<file path="config.mk">
export PLATFORM = asap7
export DESIGN_NAME = mux_result_fifo
export DESIGN_NICKNAME = d
export VERILOG_FILES = /design/src/rtl/mux_pkg.sv /design/src/rtl/mux_result_ram.sv /design/src/rtl/mux_result_fifo.sv
export SDC_FILE = /design/constraint.sdc
export NUM_CORES = 1
export LEC_CHECK = 0
export ABC_AREA = 1
export BUFFER_PORTS_ARGS = -buffer_cell BUFx2_ASAP7_75t_R
export CORE_ASPECT_RATIO = 1.2
export CORE_MARGIN = 2
export CORE_UTILIZATION = 40
export CORNER = BC
export CTS_BUF_LIST = BUFx16f_ASAP7_75t_R
export DETAILED_ROUTE_END_ITERATION = 8
export HOLD_SLACK_MARGIN = 3.0
export PLACE_DENSITY = 0.6
export SLEW_MARGIN = 25
export SYNTH_ARGS = -nofsm -noshare
export SYNTH_HDL_FRONTEND = slang
export SYNTH_SLANG_ARGS = --single-unit
export TNS_END_PERCENT = 30
</file>
<file path="constraint.sdc">
# times in ps, capacitances in fF
create_clock -name clk -period 270 [get_ports clk]
set_input_delay 13.5 -clock clk [delete_from_list [all_inputs] [get_ports clk]]
set_output_delay 13.5 -clock clk [all_outputs]
set_load 5 [all_outputs]
</file>
<file path="src/rtl/mux_pkg.sv">
// rtl/mux_pkg.sv - shared width and depth constants for the multiplexor and its result FIFO
package mux_pkg;

  localparam int MUX_DATA_W     = 16;
  localparam int MUX_SEL_W      = 3;
  localparam int MUX_FIFO_DEPTH = 4;
  localparam int MUX_PTR_W      = $clog2(MUX_FIFO_DEPTH);

endpackage

</file>
<file path="src/rtl/mux_result_ram.sv">
// rtl/mux_result_ram.sv - register array with synchronous write and asynchronous read
module mux_result_ram #(
  parameter int W     = 19,
  parameter int DEPTH = 4,
  parameter int AW    = 2
) (
  input  logic          clk,
  input  logic          we,
  input  logic [AW-1:0] waddr,
  input  logic [W-1:0]  wdata,
  input  logic [AW-1:0] raddr,
  output logic [W-1:0]  rdata
);

  logic [W-1:0] mem [DEPTH];

  // Storage is deliberately not reset; validity is tracked by the FIFO count.
  always_ff @(posedge clk) begin
    if (we) begin
      mem[waddr] <= wdata;
    end
  end

  assign rdata = mem[raddr];

endmodule

</file>
<file path="src/rtl/mux_result_fifo.sv">
// rtl/mux_result_fifo.sv - captures mux results with their select tag; optional SUM under MUX_RESULT_SUM_EN
module mux_result_fifo
  import mux_pkg::*;
#(
  parameter int DATA_W = MUX_DATA_W,
  parameter int SEL_W  = MUX_SEL_W,
  parameter int DEPTH  = MUX_FIFO_DEPTH
) (
  input  logic                   clk,
  input  logic                   rst,
  input  logic [DATA_W-1:0]      R,
  input  logic [SEL_W-1:0]       SEL,
  input  logic                   en,
  output logic [DATA_W-1:0]      Q,
  output logic [SEL_W-1:0]       Q_SEL,
  output logic                   valid,
  input  logic                   ready,
  output logic                   full,
  output logic                   empty,
  output logic [$clog2(DEPTH):0] count,
  output logic                   ovf
`ifdef MUX_RESULT_SUM_EN
  ,
  output logic [DATA_W+7:0]      SUM
`endif
);

  localparam int PTR_W = $clog2(DEPTH);
  localparam int CNT_W = PTR_W + 1;
  localparam int ENT_W = SEL_W + DATA_W;
  localparam logic [CNT_W-1:0] DEPTH_CNT = CNT_W'(DEPTH);

  logic [PTR_W-1:0] wr_ptr;
  logic [PTR_W-1:0] rd_ptr;
  logic [PTR_W-1:0] rd_next;
  logic             push;
  logic             pop;
  logic [CNT_W-1:0] count_next;
  logic [ENT_W-1:0] wr_data;
  logic [ENT_W-1:0] rd_data;
  logic [ENT_W-1:0] head_entry;

  // A full FIFO still accepts a push when the head leaves on the same edge.
  assign pop     = valid & ready;
  assign push    = en & ((count != DEPTH_CNT) | pop);
  assign wr_data = {SEL, R};
  assign rd_next = pop ? rd_ptr + PTR_W'(1) : rd_ptr;

  mux_result_ram #(
    .W     (ENT_W),
    .DEPTH (DEPTH),
    .AW    (PTR_W)
  ) u_ram (
    .clk   (clk),
    .we    (push),
    .waddr (wr_ptr),
    .wdata (wr_data),
    .raddr (rd_next),
    .rdata (rd_data)
  );

  // Next head: bypass the incoming entry when it lands in the slot the head moves to.
  always_comb begin
    head_entry = rd_data;
    if (push && (wr_ptr == rd_next)) begin
      head_entry = wr_data;
    end
  end

  // Occupancy after this edge.
  always_comb begin
    count_next = count;
    case ({push, pop})
      2'b10:   count_next = count + CNT_W'(1);
      2'b01:   count_next = count - CNT_W'(1);
      default: count_next = count;
    endcase
  end

  // Pointers, count, registered head and status flags.
  always_ff @(posedge clk or posedge rst) begin
    if (rst) begin
      wr_ptr <= '0;
      rd_ptr <= '0;
      count  <= '0;
      valid  <= 1'b0;
      empty  <= 1'b1;
      full   <= 1'b0;
      Q      <= '0;
      Q_SEL  <= '0;
      ovf    <= 1'b0;
    end else begin
      if (push) begin
        wr_ptr <= wr_ptr + PTR_W'(1);
      end
      rd_ptr <= rd_next;
      count  <= count_next;
      valid  <= (count_next != '0);
      empty  <= (count_next == '0);
      full   <= (count_next == DEPTH_CNT);
      {Q_SEL, Q} <= head_entry;
      if (en && !push) begin
        ovf <= 1'b1;
      end
    end
  end

`ifdef MUX_RESULT_SUM_EN
  // Running total of every popped result, wrapping at its own width.
  always_ff @(posedge clk or posedge rst) begin
    if (rst) begin
      SUM <= '0;
    end else if (pop) begin
      SUM <= SUM + {8'b0, Q};
    end
  end
`endif

endmodule

</file>
==> impl_metrics.ini, run 1 <==
[sta]
drv_slew = 0
worstMarginPinSlew_ps = 99.55
period_share_pct = 88.40
hold_viol = 0
finClkSkew_ps = 3.665
setup_tns_ps = 0
max_freq_mhz = 4190
maxSlewHeadroom_pct = 68.89
setup_violations = 0
holdWs_ps = 4.359
rsz0062_at_grt = false
period_needed_ps = 238.7

[route]
wire_per_inst_um = 1.939
ant_nets = 0
drt_iter0_drc = 68
drtPass1Iterations = 3
avgViaCountPerCell = 6.349
drc_errors = 0
routed_wl_mm = 1.640
vias = 5371

[grt]
grt_pass1_wl_mm = 2.655
grt.total_usage_pct = 5.845
grt_pass1_vias = 5158
overflow = 0
grt_max_degree = 40

[setup_path]
cp_common_cell = NAND2x1
path_cells = INVx2 -> AND3x1 -> FAx1 -> INVx1 -> OAI21x1 -> NAND2x1 -> NOR2x1 -> NAND2x1
required_ps = 295
crit_path_max_incr_delay_ps = 67
critPathKind = register to register
cp.depth = 8
endpoint_kind = register
cp_num_buf_inv = 2
path_delay_family = flip-flops
critical_path_arrival_ps = 264
cpMaxStageDelayCell = DFFASRHQNx1
crit_path_max_fanout = 5
start_kind = register
reg2regPathDepth = 8

[clocking]
clk_latency_ps = 40
hold_buffers = 21
cts_tree = built
cts_resized = 0
postCtsSetupBuffers = 0
cts_sinks = 106
cts_buffers = 9
cts_root_buffer = BUFx16f
htree_levels = 3
clk_pin_slew_worst_paths_ps = 11
clockBufferDepth = 2

[logic_synthesis]
synth_area_leaders = DFFHQNx1, NAND2x1, DFFASRHQNx1
synth.avg_cell_area_um2 = 0.1340
ys_seq_area_share_pct = 39.22
yosys_warnings = 1
ys_types = 24
yosysTopAreaCellShare_pct = 25.92
ys_seq_elements = 106
synth_cells = 638
netlist_area_um2 = 85.51
yosys.area.top_type = DFFHQNx1

[die]
io_pins = 49
dieArea_um2 = 347.2
core.rowCount = 58
coreArea_um2 = 208.0
die_x_um = 17.35
start_util_pct = 41.11
die_h_um = 20.02

[power]
intPower_w = 0.002246
power.density_mw_per_mm2 = 41970
p_comb_share_pct = 53.7
p_sw_w = 0.001831
switching_share_pct = 44.91
p_leak_nw = 52.03
seqPwrFrac_pct = 33.0
clkPwrFrac_pct = 13.2
irDropWorstVdd_mv = 12.29

[final_layout]
nets = 749
final_common_cell = NAND2x1
final_area_um2 = 97.13
area_growth_pct = 13.59
layout-drive-gt1-share_pct = 21.23
fin_cells = 846
n_antenna_cell = 0
num-fill-cells = 1067
final_util_pct = 46.69
layout_common_cells = NAND2x1, INVx1, OAI21x1, DFFHQNx1, BUFx2

[placement]
dp_hpwl_mm = 1.144
gp_congestion = 0.5280
place.port_buffers = 48
place_area_um2 = 92.31
place_inst = 809

[job]
drv_cap = 0

[worst_hold_path]
hold_class = primary input to async pin

[run_status]
outcome = finished clean
## stage by stage
step                      power [W]  worst slack (ps)
final                      0.004076             31.31
after global routing       0.004231             21.93
after CTS                  0.004105             31.86
after detailed placement   0.003559             33.63
after global placement     0.003536             35.38
after floorplan            0.003295             37.46
## registers in the layout, summed over array words and instances (netlist names)
name and count:
empty 1, full 1, Q_SEL 3, u_ram.mem 76, ovf 1, count 3, wr_ptr 2, Q 16
valid 1, rd_ptr 2
## power groups by stage
stage | clock [W] | sequential [W] | combinational, W
2_1_floorplan | 0 | 0.00133 | 0.00197
3_3_place_gp | 0 | 0.00136 | 0.00217
3_5_place_dp | 0 | 0.00137 | 0.00219
4_1_cts | 0.000546 | 0.00135 | 0.00221
5_1_grt | 0.000564 | 0.00136 | 0.00230
6_report | 0.000540 | 0.00135 | 0.00219
## synth_stat cells (all sizes together)
master / n
OR3: 2
AND3: 1
TIEHI: 1
NOR3: 40
XNOR2: 1
NAND3: 27
FA: 1
OAI21: 86
NAND2: 144
AO21: 1
AOI21: 40
DFFHQN: 76
INV: 94
OA21: 38
XOR2: 5
BUF: 43
DFFASRHQN: 30
NOR2: 8
## worst reg2reg max path: stages (launching register included)
cell	delay (ps)
DFFASRHQNx1	67
INVx2	22
AND3x1	27
FAx1	49
INVx1	17
OAI21x1	11
NAND2x1	14
NOR2x1	10
NAND2x1	9
## area by class of cell
type                    instances  area [um2]  share of cell area [%]
inverters                      94       4.184                   4.308
flip-flops and latches        106       33.53                   34.52
repair buffers                 90       7.042                   7.250
tie cells                      30       1.312                   1.351
clock inverters                 7      0.4082                  0.4203
multi-input cells             394       44.38                   45.69
well taps                     116       3.383                   3.482
clock buffers                   9       2.887                   2.972
## final timing paths
kind	start	end	slack (ps)
worst min-delay path	rst	Q[10]	4
min in group clk	en	ovf	6
worst min register to register	ovf	ovf	46
worst max register to register	valid	valid	31
max in group asynchronous	rst	count[1]	202
worst max-delay path	valid	valid	31
## metal layers
metal  part of all wire, %  routed length [um]  up-vias  GRT usage, %
M1                       -                   -     2155             -
M2                      42                 687     3008         13.58
M3                      50                 815      173         11.96
M4                     5.7                  94       33         1.136
M5                     2.6                  42        2         1.639
M6                       0                   0        0             0
M7                       0                   0        -             0
## logic make-up (layout without fill, tap and decap cells)
logic type / Yosys count / count (layout) / share of synthesized area [%]
XOR/XNOR: 6 / 6 / 1.125
other: 1 / 30 / 0.05115
adder cells (fa/ha/maj): 1 / 1 / 0.2387
buffers and inverters: 137 / 200 / 8.986
AO/OA/AOI/OAI: 165 / 165 / 21.82
AND/OR/NAND/NOR: 222 / 222 / 28.56
flip-flops: 106 / 106 / 39.22
No activity file was read; power rests on OpenSTA's default activity.
==> run 2: changes to the inputs <==
--- a/config.mk
+++ b/config.mk
@@ -8,13 +8,12 @@
 export ABC_AREA = 1
 export BUFFER_PORTS_ARGS = -buffer_cell BUFx2_ASAP7_75t_R
 export CORE_ASPECT_RATIO = 1.2
-export CORE_MARGIN = 2
 export CORE_UTILIZATION = 40
 export CORNER = BC
 export CTS_BUF_LIST = BUFx16f_ASAP7_75t_R
 export DETAILED_ROUTE_END_ITERATION = 8
 export HOLD_SLACK_MARGIN = 3.0
-export PLACE_DENSITY = 0.6
+export PLACE_DENSITY_LB_ADDON = 0.1
 export SLEW_MARGIN = 25
 export SYNTH_ARGS = -nofsm -noshare
 export SYNTH_HDL_FRONTEND = slang
==> run 2 against run 1 <==
Routed wire length is 1.3% higher. Clock power is 4.1% higher. Cell count rose by 0.59%. Sequential power is essentially flat. Critical path depth increased by 1.
==> impl_metrics.ini, run 2 (same netlist as run 1, synthesis figures left out) <==
[die]
die_x_um = 15.35
start_util_pct = 40.41
dieArea_um2 = 276.5
die_h_um = 18.02
coreArea_um2 = 211.6
io_pins = 49
core.rowCount = 59

[placement]
dp_hpwl_mm = 1.115
place_area_um2 = 92.89
gp_congestion = 0.5112
place.port_buffers = 48
place_inst = 813

[power]
irDropWorstVdd_mv = 9.118
power.density_mw_per_mm2 = 42040
p_leak_nw = 52.99

[clocking]
clk_latency_ps = 39
cts_tree = built
cts_root_buffer = BUFx16f
htree_levels = 3
clk_pin_slew_worst_paths_ps = 12
cts_sinks = 106
clockBufferDepth = 2
postCtsSetupBuffers = 0
hold_buffers = 22
cts_resized = 0
cts_buffers = 9

[setup_path]
critPathKind = register to register
required_ps = 293
critical_path_arrival_ps = 273
endpoint_kind = register
crit_path_max_fanout = 12
start_kind = register

[sta]
setup_tns_ps = 0
rsz0062_at_grt = false
drv_slew = 0
hold_viol = 0
setup_violations = 0
maxSlewHeadroom_pct = 68.26
period_needed_ps = 250.2
finClkSkew_ps = 3.399
period_share_pct = 92.66
worstMarginPinSlew_ps = 101.6
max_freq_mhz = 3997

[final_layout]
final_common_cell = NAND2x1
layout-drive-gt1-share_pct = 21.83
nets = 752
layout_common_cells = NAND2x1, INVx1, OAI21x1, DFFHQNx1, BUFx2
reg.largest.list = u_ram.mem: 76 flops, Q: 16 flops
largest-register = u_ram.mem
largest_reg_flops = 76
n_antenna_cell = 0
area_growth_pct = 14.51
fin_cells = 851
final_area_um2 = 97.92
final_util_pct = 46.27

[route]
drt_iter0_drc = 34
ant_nets = 0
routed_wl_mm = 1.661
drc_errors = 0
drtPass1Iterations = 3
vias = 5343
wire_per_inst_um = 1.952
avgViaCountPerCell = 6.278

[worst_hold_path]
hold_class = primary input to register

[grt]
grt_pass1_wl_mm = 2.628
grt.total_usage_pct = 7.669
grt_max_degree = 39
overflow = 0
grt_pass1_vias = 5200

[job]
drv_cap = 0

[run_status]
outcome = finished clean
[run 2: report_power, final]
| group | internal [W] | switching [W] |
|---|---|---|
| sequential | 0.00111 | 0.000231 |
| clock | 0.000316 | 0.000246 |
| combinational | 0.000838 | 0.00137 |
| total | 0.00227 | 0.00185 |
[run 2: per-stage QoR]
stage / hold slack, ps / worst slack [ps] / total power (W)
finish: 5.539 / 19.81 / 0.004116
global route: 5.185 / 10.30 / 0.004272
CTS: 3.729 / 21.47 / 0.004149
detailed placement: 34.34 / 25.59 / 0.003583
global placement: 33.95 / 31.67 / 0.003564
floorplan: 15.84 / 37.46 / 0.003295
[run 2: worst paths after layout]
path,cells past startpoint,slack (ps),startpoint,end
max,9,20,valid,Q[2]
min,3,6,R[3],u_ram.mem[1][3]
max reg2reg,9,20,valid,Q[2]
min reg2reg,2,46,ovf,ovf
max in group asynchronous,4,220,rst,empty
min in group asynchronous,4,13,rst,full
[run 2: layout make-up]
cell class                      instances  area (um2)
Sequential cell                       106       33.53
Clock buffer                            9       2.887
Multi-Input combinational cell        394       44.38
Fill cell                            1097       113.7
Inverter                               94       4.184
Timing Repair Buffer                   93       7.640
Tie cell                               30       1.312
Tap cell                              118       3.441
Clock inverter                          7      0.5395
[run 2: critical path: stages (launching register included)]
cell         delay (ps)
DFFASRHQNx1          57
NOR2x2               22
INVx2                12
OAI21x1              24
INVx2                42
BUFx3                30
OAI21x1              12
NAND2x1              11
NAND2x1               8
NAND2x1              10
[run 2: layer usage]
| layer | part of all wire (%) | wire [um] | GRT usage (%) |
|---|---|---|---|
| M2 | 40 | 668 | 17.15 |
| M3 | 53 | 875 | 16.49 |
| M4 | 4.9 | 82 | 1.368 |
| M5 | 2.0 | 34 | 2.201 |
| M6 | 0 | 0 | 0 |
| M7 | 0 | 0 | 0 |
==> run 3: changes to the inputs <==
==> constraint.sdc (replaced) <==
# times in ps, capacitances in fF
create_clock -name clk -period 270 [get_ports clk]
set_input_delay 67.5 -clock clk [delete_from_list [all_inputs] [get_ports clk]]
set_output_delay 67.5 -clock clk [all_outputs]
set_load 5 [all_outputs]
==> run 3 against run 2 <==
Final area down 1.3%. Clock skew up 0.40 ps. Cell count down 2.0%. First-iteration DRC count up 120%. Sequential power about the same. Combinational power about the same. Hold slack better by 35 ps. Critical path type unchanged. Highest routed layer unchanged.
==> impl_metrics.ini, run 3 (same netlist as run 1, synthesis figures left out) <==
[grt]
overflow = 0
grt_pass1_wl_mm = 2.651
grt_pass1_vias = 5134
grt.total_usage_pct = 7.712
grt_max_degree = 31

[power]
intPower_w = 0.002272
clkPwrFrac_pct = 13.2
p_sw_w = 0.001838
p_comb_share_pct = 54.0
switching_share_pct = 44.72
seqPwrFrac_pct = 32.8
p_leak_nw = 52.37
power.density_mw_per_mm2 = 42540
irDropWorstVdd_mv = 9.654

[final_layout]
nets = 735
multi_input_area_um2 = 44.38
reg.largest.list = u_ram.mem: 76 flops, Q: 16 flops
final_common_cell = NAND2x1
seq_area_um2 = 33.53
largest_reg_flops = 76
largest-register = u_ram.mem
layout_common_cells = NAND2x1, INVx1, OAI21x1, DFFHQNx1, BUFx2
layout-drive-gt1-share_pct = 19.69
n_antenna_cell = 0
final_area_um2 = 96.61
num-fill-cells = 1096
area_growth_pct = 12.97

[die]
coreArea_um2 = 211.6
io_pins = 49
core.rowCount = 59
die_h_um = 18.02
start_util_pct = 40.41
dieArea_um2 = 276.5
die_x_um = 15.35

[placement]
place_ws_ps = 10.63
place.port_buffers = 48
gp_congestion = 0.5388
place_area_um2 = 93.33
dp_hpwl_mm = 1.167

[sta]
fin_ws_ps = 39.80
finClkSkew_ps = 3.795
drv_slew = 0
hold_viol = 0
period_needed_ps = 230.2
setup_violations = 0
worstMarginPinSlew_ps = 83.20
max_freq_mhz = 4344
setup_tns_ps = 0
period_share_pct = 85.26
maxSlewHeadroom_pct = 74.00
rsz0062_at_grt = false

[clocking]
clk_pin_slew_worst_paths_ps = 11
clk_latency_ps = 40
cts_sinks = 106
cts_tree = built
clockBufferDepth = 2
cts_root_buffer = BUFx16f
htree_levels = 3
postCtsSetupBuffers = 0
hold_buffers = 0
cts_resized = 0
cts_buffers = 9

[route]
drt_iter0_drc = 75
wire_per_inst_um = 1.989
avgViaCountPerCell = 6.416
ant_nets = 0
topRoutingLayerUsed = M5
wl_m2_um = 664
drc_errors = 0
wl_m4_um = 74
wl_m3_um = 887
vias = 5351
drtPass1Iterations = 3
routed_wl_mm = 1.659

[setup_path]
critical_path_arrival_ps = 253
cpMaxStageDelayCell = DFFASRHQNx1
path_cells = BUFx3 -> OAI21x1 -> OAI21x1 -> BUFx3 -> INVx2 -> BUFx3 -> OAI21x1 -> NAND2x1 -> NAND2x1 -> NAND2x1
cp.depth = 10
path_delay_family = buffers and inverters
r2r_slack_ps = 40
crit_path_max_fanout = 9
endpoint_kind = register
required_ps = 293
cp_num_buf_inv = 4
crit_path_max_incr_delay_ps = 55
r2r_start = valid
start_kind = register
crit_start = valid
reg2regPathDepth = 10
critPathKind = register to register

[job]
drv_cap = 0

[worst_hold_path]
hold_class = primary input to async pin

[run_status]
outcome = finished clean
==> run 3: worst reg2reg max path: stages (launching register included) <==
cell         delay (ps)
DFFASRHQNx1          55
BUFx3                27
OAI21x1              13
OAI21x1              12
BUFx3                25
INVx2                14
BUFx3                23
OAI21x1              18
NAND2x1              11
NAND2x1               8
NAND2x1               8
==> run 3: through the flow <==
stage	hold slack [ps]	total power [W]	std cells	utilization, %
5_1_grt	40.40	0.004269	834	45.65
2_1_floorplan	46.70	0.003295	667	-
3_5_place_dp	46.58	0.003602	818	44.10
4_1_cts	40.55	0.004144	834	45.65
3_3_place_gp	45.98	0.003585	818	44.10
6_report	40.44	0.004109	834	45.65
==> run 3: power groups by stage <==
stage               Sequential, W  Clock (W)  Combinational (W)
detailed placement        0.00137          0            0.00223
global placement          0.00137          0            0.00222
finish                    0.00135   0.000543            0.00222
CTS                       0.00135   0.000550            0.00224
floorplan                 0.00133          0            0.00197
global route              0.00137   0.000565            0.00234
==> run 3: final cells by class <==
cell class	count	share of cell area, %
Clock buffer	9	2.988
Tie cell	30	1.358
Sequential cell	106	34.71
Inverter	94	4.331
Clock inverter	7	0.4075
Tap cell	118	3.562
Timing Repair Buffer	76	6.701
Multi-Input combinational cell	394	45.94
==> run 3: layer usage <==
| layer | vias up | track usage [%] |
|---|---|---|
| M1 | 2127 | - |
| M7 | - | 0 |
| M4 | 36 | 1.921 |
| M2 | 3031 | 16.79 |
| M5 | 0 | 1.802 |
| M6 | 0 | 0 |
| M3 | 157 | 16.85 |
==> run 3: path summary, 6_finish.rpt <==
| path | endpoint |
|---|---|
| setup / recovery | Q[11] |
| hold / removal | Q[0] |
| setup reg to reg | Q[11] |
| hold reg to reg | ovf |
| max in group asynchronous | empty |
| min in group clk | ovf |
